--- src/rtl/bitstream_writer_if.sv ---
// AXI-stream link carrying configuration beats from a bitstream writer to tile readers.
interface axi_stream_if #(
    parameter int DATA_WIDTH = 1
);
    logic                  tvalid;
    logic                  tready;
    logic [DATA_WIDTH-1:0] tdata;
    logic                  tlast;

    modport master (output tvalid, output tdata, output tlast, input tready);
    modport slave  (input tvalid, input tdata, input tlast, output tready);
endinterface

--- src/rtl/bitstream_writer.sv ---
// Serializes a parallel configuration word LSB-first into AXI-stream beats,
// flagging the final beat with tlast and pulsing done once the packet is out.
module bitstream_writer #(
    parameter int NUM_BITS_TO_WRITE = 16,
    parameter int BEAT_WIDTH        = 1
) (
    input  logic                         clk,
    input  logic                         rst_n,
    input  logic                         start,
    input  logic [NUM_BITS_TO_WRITE-1:0] bits,
    axi_stream_if.master                 bitstream,
    output logic                         busy,
    output logic                         done,
    output logic [1:0]                   state_dbg
);
    localparam int NUM_BEATS = (NUM_BITS_TO_WRITE + BEAT_WIDTH - 1) / BEAT_WIDTH;
    localparam int PAD_W     = NUM_BEATS * BEAT_WIDTH;
    localparam int CNT_W     = (NUM_BEATS > 1) ? $clog2(NUM_BEATS) : 1;
    localparam logic [CNT_W-1:0] LAST_CNT = CNT_W'(NUM_BEATS - 1);

    typedef enum logic [1:0] {
        IDLE = 2'd0,
        SEND = 2'd1,
        DONE = 2'd2
    } state_t;

    state_t             state, state_next;
    logic [CNT_W-1:0]   cnt, cnt_next;
    logic [PAD_W-1:0]   shift_reg, shift_next;
    logic [PAD_W-1:0]   bits_padded;

    always_comb begin
        bits_padded = '0;
        bits_padded[NUM_BITS_TO_WRITE-1:0] = bits;
    end

    always_ff @(posedge clk) begin
        if (!rst_n) begin
            state     <= IDLE;
            cnt       <= '0;
            shift_reg <= '0;
        end else begin
            state     <= state_next;
            cnt       <= cnt_next;
            shift_reg <= shift_next;
        end
    end

    // A beat transfers on a rising edge where tvalid and tready are both high.
    // tvalid, tdata and tlast depend only on registered state, so while tready
    // is low they hold steady and tvalid never drops before the transfer.
    always_comb begin
        state_next = state;
        cnt_next   = cnt;
        shift_next = shift_reg;
        case (state)
            IDLE: begin
                if (start) begin
                    shift_next = bits_padded;
                    cnt_next   = '0;
                    state_next = SEND;
                end
            end
            SEND: begin
                if (bitstream.tready) begin
                    if (cnt == LAST_CNT) begin
                        state_next = DONE;
                    end else begin
                        shift_next = shift_reg >> BEAT_WIDTH;
                        cnt_next   = cnt + CNT_W'(1);
                    end
                end
            end
            DONE: begin
                state_next = IDLE;
            end
            default: begin
                state_next = IDLE;
            end
        endcase
    end

    assign bitstream.tvalid = (state == SEND);
    assign bitstream.tdata  = shift_reg[BEAT_WIDTH-1:0];
    assign bitstream.tlast  = (state == SEND) && (cnt == LAST_CNT);
    assign busy             = (state == SEND);
    assign done             = (state == DONE);
    assign state_dbg        = state;
endmodule

--- src/flat_wrapper.sv ---
// flat-port wrapper written by rule: the top's interface ports become plain ports
module bitstream_writer_flat 
#(
    parameter int NUM_BITS_TO_WRITE = 16,
    parameter int BEAT_WIDTH        = 1
)
  (clk, rst_n, start, bits, busy, done, state_dbg, bitstream_tvalid, bitstream_tdata, bitstream_tlast, bitstream_tready);
  axi_stream_if #(.DATA_WIDTH(1)) bitstream_i ();
  input  logic clk;
  input  logic rst_n;
  input  logic start;
  input  logic [NUM_BITS_TO_WRITE-1:0] bits;
  output logic busy;
  output logic done;
  output logic [1:0] state_dbg;
  output wire logic [$bits(bitstream_i.tvalid)-1:0] bitstream_tvalid;
  output wire logic [$bits(bitstream_i.tdata)-1:0] bitstream_tdata;
  output wire logic [$bits(bitstream_i.tlast)-1:0] bitstream_tlast;
  input wire logic [$bits(bitstream_i.tready)-1:0] bitstream_tready;
  assign bitstream_tvalid = bitstream_i.tvalid;
  assign bitstream_tdata = bitstream_i.tdata;
  assign bitstream_tlast = bitstream_i.tlast;
  assign bitstream_i.tready = bitstream_tready;
  bitstream_writer #(.NUM_BITS_TO_WRITE(NUM_BITS_TO_WRITE), .BEAT_WIDTH(BEAT_WIDTH)) u_core (.clk(clk), .rst_n(rst_n), .start(start), .bits(bits), .bitstream(bitstream_i), .busy(busy), .done(done), .state_dbg(state_dbg));
endmodule
--- config.mk ---
export PLATFORM = asap7
export DESIGN_NAME = bitstream_writer_flat
export DESIGN_NICKNAME = d
export VERILOG_FILES = /design/src/rtl/bitstream_writer_if.sv /design/src/rtl/bitstream_writer.sv /design/src/flat_wrapper.sv
export SDC_FILE = /design/constraint.sdc
export NUM_CORES = 1
export LEC_CHECK = 0
export ABC_AREA = 1
export BUFFER_PORTS_ARGS = -buffer_cell BUFx2_ASAP7_75t_R
export CORE_MARGIN = 1.5
export CORE_UTILIZATION = 50
export CORNER = WC
export DETAILED_ROUTE_END_ITERATION = 10
export PLACE_DENSITY = 0.73
export RECOVER_POWER = 25
export SYNTH_ARGS = -nofsm -noshare
export SYNTH_HDL_FRONTEND = slang
export SYNTH_SLANG_ARGS = --single-unit
--- constraint.sdc ---
# times in ps, capacitances in fF
create_clock -name clk -period 510 [get_ports clk]
set_clock_uncertainty 20 [all_clocks]
set_input_delay 127.5 -clock clk [delete_from_list [all_inputs] [get_ports clk]]
set_output_delay 127.5 -clock clk [all_outputs]
set_load 2 [all_outputs]
=== Word level (Yosys, flattened, before mapping) ===
Cells that the tools add are included.

* $add $sub $neg: 1
* Equal/unequal tests: 7
* Muxes and demuxes: 12
* Reductions and logical operators: 5

{| class="wikitable"
|+ Operator list
! kind !! number
|-
| two-way mux 16 bit || 3
|-
| case mux 16 bit (2 select lines) || 1
|-
| two-way mux 4 bit || 3
|-
| case mux 4 bit (2 select lines) || 1
|-
| two-way mux 2 bit || 3
|-
| adder 4 x 1 -> 4 bit, second input constant || 1
|-
| equality test 4 bit, second input constant || 1
|-
| inequality test 2 x 1 -> 1 bit, second input constant || 2
|-
| inequality test 2 bit, second input constant || 2
|-
| case mux 2 bit (2 select lines) || 1
|-
| AND reduction 4 bit || 1
|-
| AND reduction 3 bit || 1
|-
| equality test 2 x 1 -> 1 bit, second input constant || 1
|-
| equality test 2 bit, second input constant || 1
|-
| zero test 2 bit || 1
|-
| nonzero test 2 bit || 1
|-
| logical AND 1 bit || 1
|}

* Flip-flop bits (word level): 22

=== Logic depth before layout (Yosys ltp) ===
Gate-level depths: netlist of the first run.

* Word-level depth: 4
* Mapped depth: 8

=== Worst setup path after synthesis of the first run ===
OpenSTA, ideal clock, no wires.

* Path kind: reg-to-output
* From: register u_core.state[1] (netlist: u_core.state_dbg[1])
* To: output port bitstream_tlast
* Arrival: 270.5 ps
* Slack: 92.0 ps
* Cell stages (with the launch flop): 6
* Buffers on the path: 2
* Path through: DFFHQNx1 > BUFx12f > INVx11 > NOR2x2 > AND3x1 > BUFx5

* Longest elaborated chain between the ends: 2

{| class="wikitable"
|+ Ends and longest elaborated chain
! element !! line !! text
|-
| from (decl) || bitstream_writer.sv:27 || <nowiki>state_t state, state_next;</nowiki>
|-
| from (signal assigned) || bitstream_writer.sv:43 || <nowiki>state <= state_next;</nowiki>
|-
| equality test 2 x 1 -> 1 bit || - ||
|-
| via bitstream_tvalid || flat_wrapper.sv:16 || <nowiki>output wire logic [$bits(bitstream_i.tvalid)-1:0] bitstream_tvalid;</nowiki>
|-
| logical AND 1 bit || bitstream_writer.sv:85 || <nowiki>assign bitstream.tlast = (state == SEND) && (cnt == LAST_CNT);</nowiki>
|-
| to (decl) || flat_wrapper.sv:18 || <nowiki>output wire logic [$bits(bitstream_i.tlast)-1:0] bitstream_tlast;</nowiki>
|}

The timed path passes the listed nets, and every way through them passes these cells.

=== Final worst setup path of the first run ===
* From: register u_core.cnt[1]
* To: output port bitstream_tlast

* Longest elaborated chain between the ends: 2

{| class="wikitable"
|+ Ends and longest elaborated chain
! element !! line !! text
|-
| from (decl) || bitstream_writer.sv:28 || <nowiki>logic [CNT_W-1:0] cnt, cnt_next;</nowiki>
|-
| from (signal assigned) || bitstream_writer.sv:44 || <nowiki>cnt <= cnt_next;</nowiki>
|-
| equality test 4 bit || bitstream_writer.sv:85 ||
|-
| logical AND 1 bit || bitstream_writer.sv:85 ||
|}

Every way passes these cells.

==> results.cfg, run 1 <==
[synthesis]
synth-main-ff-cell = DFFHQNx1
synth-warning-count = 1
synth_top_area_cell = DFFHQNx1
yosysMostFrequentCell = OAI21x1
syn_inst = 181
yosysSeqAreaShare = 0.273
netlist.area_leader.share = 0.273
synthTopCellsByArea = DFFHQNx1 (27%), OAI21x1 (18%), NAND3x1 (12%)
synth.avg_cell_area_um2 = 0.130
yosys.cell_types.count = 24
async_flop_share = 0
synth_commonest_cells = OAI21x1 (36), INVx1 (25), NAND2x1 (24)
netlist_area_um2 = 23.5
synth_nets = 201
synth-seq-cells = 22

[die]
die_area_um2 = 97.0
placeableCoreArea_um2 = 44.1
die_y_um = 9.85
floorplan.rows = 24
die_x_um = 9.85
io_pins = 27
initial_core_util = 0.532

[detailed_routing]
remaining_drc_errors = 0
drtIter0Drc = 52
vias_per_cell = 6.04
drt_pass1_iterations = 2
ant_nets = 0
wl_m2_um = 155
routed-wl-m4_um = 26
drt-total-wl_um = 394
wire_per_inst_um = 1.52
num_vias = 1571
wl_m3_um = 191

[final_layout]
seq_area_um2 = 6.44
final_util = 0.606
syn_to_final_growth_pct = 13.8
stdcell_area_um2 = 26.7
largest_reg_flops = 16
drive_above_1_share = 0.255
fin_nets = 233
n_fill_cell = 227
fin_cells = 260
multi_input_area_um2 = 14.2
diodes = 0

[global_route]
grt_pass1_wl_um = 673
grt_start_max_net_pins = 32
grt_pass1_vias = 1562
grt_use_total = 0.0518
overflow = 0

[critical_path]
cp_data_required_time_ps = 363
cp-end-kind = output pin
critPathLaunchType = register
cp_max_fo = 5
crit_arrival_ps = 341
critPathKind = reg2out

[timing]
setup_viol = 0
final.setup.tns_ps = 0
max_freq_mhz = 2050
relSlewSlack = 0.387
worst_slew_pin_slew_ps = 196
finalWorstSetupSlack_ps = 21.9
slew_violations = 0
rsz0062_at_grt = false
period_share = 0.957
finalHoldViolations = 0
fin_crit_ps = 488
worst_hold_slack_ps = 60.8

[cts]
clk_path_buf_depth = 2
ctsHoldBuffers = 0
cts_sinks = 22
cts_made_buffers = 3
h-tree-depth = 1
insertion_delay_ps = 72
cts_root_buf = BUFx2
clkTransAtPathRegs_ps = 61
cts_tree = built

[power]
pwr-share-seq = 0.482
leakage_nw = 275
comb_power_share = 0.305
peakVddDrop_v = 0.000893
power_frac_clock = 0.212
p_total_mw = 0.0949
p_int_mw = 0.0624
power_switching_share = 0.340
p_sw_mw = 0.0323
power-per-cell-area_nw_per_um2 = 3550

[placed_design]
dp_hpwl_um = 299
post-place-ws_ps = 46.1
post_dp_cell_area_um2 = 25.8
portBuffers = 26
place_inst = 248
place_congestion = 0.488

[flow_run]
drv_cap = 0

[min_path]
hold_class = in2reg

[run_status]
outcome = finished, final reports clean
## worst max-delay path, cell delays in order (launching register included)
cell      delay, ps
DFFHQNx1        115
NOR3x1           55
AND3x1           60
BUFx2            38
## power groups by stage
stage	Combinational, mW	Clock (mW)	Sequential, mW
after floorplan	0.0251	0	0.0469
after global placement	0.0280	0	0.0476
after detailed placement	0.0283	0	0.0476
after CTS	0.0284	0.0203	0.0460
after global routing	0.0307	0.0218	0.0460
final	0.0290	0.0201	0.0458
## path summary, 6_finish.rpt
kind,start,to,slack (ps),depth (start not counted)
worst max-delay path,u_core.cnt[1],bitstream_tlast,22,3
worst min register to register,u_core.cnt[3],u_core.cnt[3],70,1
worst max register to register,u_core.state_dbg[1],u_core.shift_reg[12],35,7
worst min-delay path,rst_n,u_core.state_dbg[1],61,2
## repair_timing
item                                    4_1_cts  5_1_grt
setup buffers                                 1        7
endpoints found under the setup margin        1        1
gates resized for setup                       1        1
gates cloned                                  0        0
## layout by cell type (no fill, tap or decap), types with 2 or more instances in the layout
cell type	netlist	routed
AND3x1	4	4
NAND2x1	24	24
OAI21x1	36	36
NOR2x1	7	7
NAND3x2	2	2
NOR3x1	2	2
INVx1	25	26
DFFHQNx2	0	2
NAND3x1	17	17
AOI21x1	20	20
BUFx2	6	40
DFFHQNx1	22	20
## cell type report
type	instances	share of cell area
Tap cell	48	0.0524
Sequential cell	22	0.241
Multi-Input combinational cell	119	0.530
Inverter	27	0.0496
Clock buffer	4	0.0125
Timing Repair Buffer	40	0.114
## metal layers
layer  track usage  share of wire
M4          0.0149          0.066
M3           0.101           0.48
M2           0.112           0.39
M5          0.0235          0.053
M7               0              0
M6               0              0
## cells by family after synthesis
| kind of cell | after synthesis | synth area share |
|---|---|---|
| AOI/OAI and AO/OA | 58 | 0.286 |
| buffers and inverters | 40 | 0.123 |
| DFF | 22 | 0.273 |
| and+or+nand+nor | 61 | 0.317 |
Note: power is estimated with default switching activity, not from simulation.
==> inputs of run 2 (changes only) <==
--- a/config.mk
+++ b/config.mk
@@ -5,8 +5,9 @@
 export SDC_FILE = /design/constraint.sdc
 export NUM_CORES = 1
 export LEC_CHECK = 0
-export ABC_AREA = 1
+export ABC_AREA = 0
 export BUFFER_PORTS_ARGS = -buffer_cell BUFx2_ASAP7_75t_R
+export CAP_MARGIN = 20
 export CORE_MARGIN = 1.5
 export CORE_UTILIZATION = 50
 export CORNER = WC
==> results.cfg, run 2 <==
[power]
peakVddDrop_v = 0.000971
leakage_nw = 259
p_total_mw = 0.0915
power-per-cell-area_nw_per_um2 = 3930

[timing]
worst_slew_pin_slew_ps = 157
slew_violations = 0
rsz0062_at_grt = false
fin_crit_ps = 494
period_share = 0.968
finalWorstSetupSlack_ps = 16.1
final.setup.tns_ps = 0
setup_viol = 0
finalHoldViolations = 0
relSlewSlack = 0.510
max_freq_mhz = 2020

[cts]
h-tree-depth = 1
clkTransAtPathRegs_ps = 58
ctsHoldBuffers = 0
cts_root_buf = BUFx2
cts_tree = built
clk_path_buf_depth = 2
cts_sinks = 22
insertion_delay_ps = 73
cts_made_buffers = 3

[die]
io_pins = 27
die_x_um = 9.63
die_area_um2 = 92.8
initial_core_util = 0.515
floorplan.rows = 24
placeableCoreArea_um2 = 42.7
die_y_um = 9.63

[final_layout]
diodes = 0
layout_commonest_cell = BUFx2
n_fill_cell = 235
fin_cells = 226
mostFrequentLayoutCells = BUFx2 (41), INVx1 (23), DFFHQNx1 (21)
largest_reg_flops = 16
syn_to_final_growth_pct = 6.03
fin_nets = 199
drive_above_1_share = 0.472

[detailed_routing]
drt-total-wl_um = 395
routed-wl-m4_um = 36
vias_per_cell = 6.54
wire_per_inst_um = 1.75
ant_nets = 0
wl_m2_um = 143
routed.top_layer = M5
drtIter0Drc = 46
drt_pass1_iterations = 3
remaining_drc_errors = 0
wl_m3_um = 187
num_vias = 1477

[synthesis]
synth_top_area_cell = DFFHQNx1
synth-warning-count = 1
yosys.cell_types.count = 24
synth.avg_cell_area_um2 = 0.132
synth-seq-cells = 22
synth_commonest_cells = INVx1 (23), DFFHQNx1 (22), AND3x1 (18), AO21x1 (18)
synth_nets = 186
yosysSeqAreaShare = 0.292
netlist_area_um2 = 22.0
synthTopCellsByArea = DFFHQNx1 (29%), AO31x2 (16%), OA211x2 (8.5%)
async_flop_share = 0
netlist.area_leader.share = 0.292
synth-main-ff-cell = DFFHQNx1
yosysMostFrequentCell = INVx1
syn_inst = 166

[critical_path]
cp-end-kind = output pin
critPathKind = reg2out
cp-startpoint = u_core.state_dbg[0]
rr_startpoint = u_core.state_dbg[0]
critPathLaunchType = register
cp_data_required_time_ps = 363
cp_max_fo = 16
rrSetupSlack_ps = 82
cp-endpoint = state_dbg[0]
r2r-end = u_core.shift_reg[4]
crit_arrival_ps = 346
r2r_cells = 5

[run_status]
outcome = finished, final reports clean

[placed_design]
place_inst = 215
portBuffers = 26
dp_hpwl_um = 276
post-place-ws_ps = 54.6
place_congestion = 0.497

[global_route]
grt_use_total = 0.0543
grt_pass1_wl_um = 633
grt_start_max_net_pins = 33
overflow = 0
grt_pass1_vias = 1387

[min_path]
hold_class = in2reg

[flow_run]
drv_cap = 0
## run 2: logic make-up (layout without fill, tap and decap cells)
| family | count (synthesis) | count (layout) | synth area share |
|---|---|---|---|
| flip-flops | 22 | 22 | 0.292 |
| AND/OR/NAND/NOR | 32 | 32 | 0.144 |
| buffers and inverters | 56 | 68 | 0.201 |
| AO/OA/AOI/OAI | 56 | 56 | 0.363 |
## run 2: timing repair
item                       in CTS  in global routing
gates resized for setup         1                  0
pin swaps                       2                  1
setup buffers                   4                  3
setup endpoints to repair       1                  1
## run 2: worst min-delay path by stage
stage	startpoint	end	slack, ps	depth (start not counted)
floorplan	u_core.cnt[3]	u_core.cnt[3]	71	1
global placement	u_core.cnt[3]	u_core.cnt[3]	77	1
CTS	bitstream_tready	u_core.state_dbg[1]	59	2
global route	bitstream_tready	u_core.state_dbg[1]	55	2
detailed placement	u_core.cnt[3]	u_core.cnt[3]	77	1
finish	bitstream_tready	u_core.state_dbg[1]	59	2
## run 2: cell type report
type | count | area [um2] | area share
Clock buffer | 4 | 0.335 | 0.0144
Inverter | 25 | 1.12 | 0.0482
Multi-Input combinational cell | 88 | 11.2 | 0.479
Sequential cell | 22 | 6.43 | 0.276
Tap cell | 48 | 1.40 | 0.0600
Timing Repair Buffer | 39 | 2.86 | 0.123
## run 2: power breakdown
group | internal (mW) | total, mW | switching [mW] | leakage, nW
Combinational | 0.0139 | 0.0259 | 0.0118 | 193
Clock | 0.00752 | 0.0199 | 0.0124 | 4.71
Sequential | 0.0444 | 0.0457 | 0.00120 | 61.0
## run 2: per-stage QoR
step	cell area, um2	util	hold slack, ps
floorplan	22.0	-	71.4
global placement	22.5	0.526	77.3
detailed placement	22.5	0.526	77.2
CTS	23.1	0.541	58.6
global route	23.3	0.546	54.9
finish	23.3	0.546	59.3
## run 2: routing by layer
metal,up-vias,GRT usage
M3,78,0.105
M6,0,0
M2,786,0.111
M1,591,-
M5,0,0.0252
M4,22,0.0243
M7,-,0
## run 2: critical path, cell delays in order (launching register included)
cell	delay [ps]
DFFHQNx1	124
INVx2	30
BUFx2	64
BUFx2	51
==> inputs of run 3 (changes only) <==
--- a/config.mk
+++ b/config.mk
@@ -8,7 +8,6 @@
 export ABC_AREA = 0
 export BUFFER_PORTS_ARGS = -buffer_cell BUFx2_ASAP7_75t_R
 export CAP_MARGIN = 20
-export CORE_MARGIN = 1.5
 export CORE_UTILIZATION = 50
 export CORNER = WC
 export DETAILED_ROUTE_END_ITERATION = 10
==> results.cfg, run 3 (synthesized netlist as in run 2, its figures left out) <==
[flow_run]
drv_cap = 0

[global_route]
grt_pass1_wl_um = 629
grt_use_total = 0.0638
grt_start_max_net_pins = 37
grt_pass1_vias = 1483
overflow = 0

[final_layout]
fin_nets = 199
final_util = 0.543
fin_cells = 226
multi_input_area_um2 = 11.0
n_fill_cell = 225
mostFrequentLayoutCells = BUFx2 (40), INVx1 (23), DFFHQNx1 (21)
diodes = 0
stdcell_area_um2 = 23.2
layout_commonest_cell = BUFx2
syn_to_final_growth_pct = 5.37
largest_reg_flops = 16
seq_area_um2 = 6.43
drive_above_1_share = 0.461

[cts]
clkTransAtPathRegs_ps = 67
cts_root_buf = BUFx2
insertion_delay_ps = 75
cts_resized = 0
cts_made_buffers = 3
h-tree-depth = 1
ctsHoldBuffers = 0
cts_sinks = 22
cts_tree = built
clk_path_buf_depth = 2

[critical_path]
rr_startpoint = u_core.state_dbg[0]
crit_family = simple AND/OR/NAND/NOR gates
cp_data_required_time_ps = 363
cp-end-kind = output pin
cp_slowest_cell = DFFHQNx1
crit_buf_inv = 2
rrSetupSlack_ps = 42
worstPathCellList = OR4x1 -> OR3x1 -> INVx1 -> BUFx2
r2r_cells = 5
critPathLaunchType = register
cp_max_fo = 3
crit_arrival_ps = 343
r2r-end = u_core.shift_reg[12]
critPathMaxStageDelay_ps = 94
critPathKind = reg2out

[min_path]
holdPathStages = 2
min_to = u_core.state_dbg[1]
hold_class = in2reg
worstHoldStart = bitstream_tready

[detailed_routing]
vias_per_cell = 6.34
drtIter0Drc = 50
remaining_drc_errors = 0
ant_nets = 0
wire_per_inst_um = 1.64
drt_pass1_iterations = 3
drt-total-wl_um = 371
num_vias = 1433

[placed_design]
portBuffers = 26
post_dp_cell_area_um2 = 22.4
dp_hpwl_um = 263
post-place-ws_ps = 58.1
place_inst = 214
place_congestion = 0.483

[die]
floorplan.rows = 24
die_y_um = 8.63
placeableCoreArea_um2 = 42.7
die_x_um = 8.63
initial_core_util = 0.515
die_area_um2 = 74.5
io_pins = 27

[power]
power-per-cell-area_nw_per_um2 = 3900
peakVddDrop_v = 0.00106
leakage_nw = 257
p_total_mw = 0.0903

[timing]
max_freq_mhz = 2040
worst_hold_slack_ps = 60.2
slew_violations = 0
setup_viol = 0
relSlewSlack = 0.415
finalHoldViolations = 0
period_share = 0.962
final.setup.tns_ps = 0
worst_slew_pin_slew_ps = 187
rsz0062_at_grt = false
fin_crit_ps = 490
finalWorstSetupSlack_ps = 19.6

[run_status]
outcome = finished, final reports clean
==> run 3: cell count changes in the layout (fill, tap and decap cells not counted), sizes merged <==
cell,previous run,this run
BUF,43,42
INV,25,26
==> run 3: worst max-delay path by stage <==
| stage | start | endpoint | cells past startpoint |
|---|---|---|---|
| floorplan | u_core.cnt[0] | bitstream_tlast | 5 |
| global placement | start | u_core.shift_reg[1] | 6 |
| detailed placement | start | u_core.shift_reg[13] | 6 |
| CTS | u_core.cnt[2] | bitstream_tlast | 4 |
| global route | u_core.cnt[1] | bitstream_tlast | 4 |
| finish | u_core.cnt[0] | bitstream_tlast | 4 |
==> run 3: report_power, final <==
part / switching [mW] / internal, mW
Clock: 0.0133 / 0.00548
Sequential: 0.000951 / 0.0445
Combinational: 0.0118 / 0.0140
==> run 3: worst reg2reg max path, stage delays in order (launching register included) <==
cell and delay, ps:
DFFHQNx1 97, BUFx2 48, AND2x2 37, AO21x1 59
NAND3x1 111, OA211x2 78
==> run 3: final cells by class <==
| class | instances | share of cell area |
|---|---|---|
| Timing Repair Buffer | 39 | 0.125 |
| Clock inverter | 1 | 0.00315 |
| Inverter | 25 | 0.0485 |
| Clock buffer | 3 | 0.00944 |
| Multi-Input combinational cell | 88 | 0.476 |
| Tap cell | 48 | 0.0604 |
| Sequential cell | 22 | 0.278 |
==> run 3: routing by layer <==
layer	GRT usage	up-vias	routed length [um]
M7	0	-	0
M6	0	0	0
M5	0.0302	0	23
M4	0.0218	25	26
M3	0.126	70	183
M2	0.132	747	137
M1	-	591	-
==> run 3: what timing repair did <==
action / 4_1_cts / 5_1_grt
pin swaps: 2 / 1
setup buffers: 4 / 4
setup endpoints to repair: 1 / 2
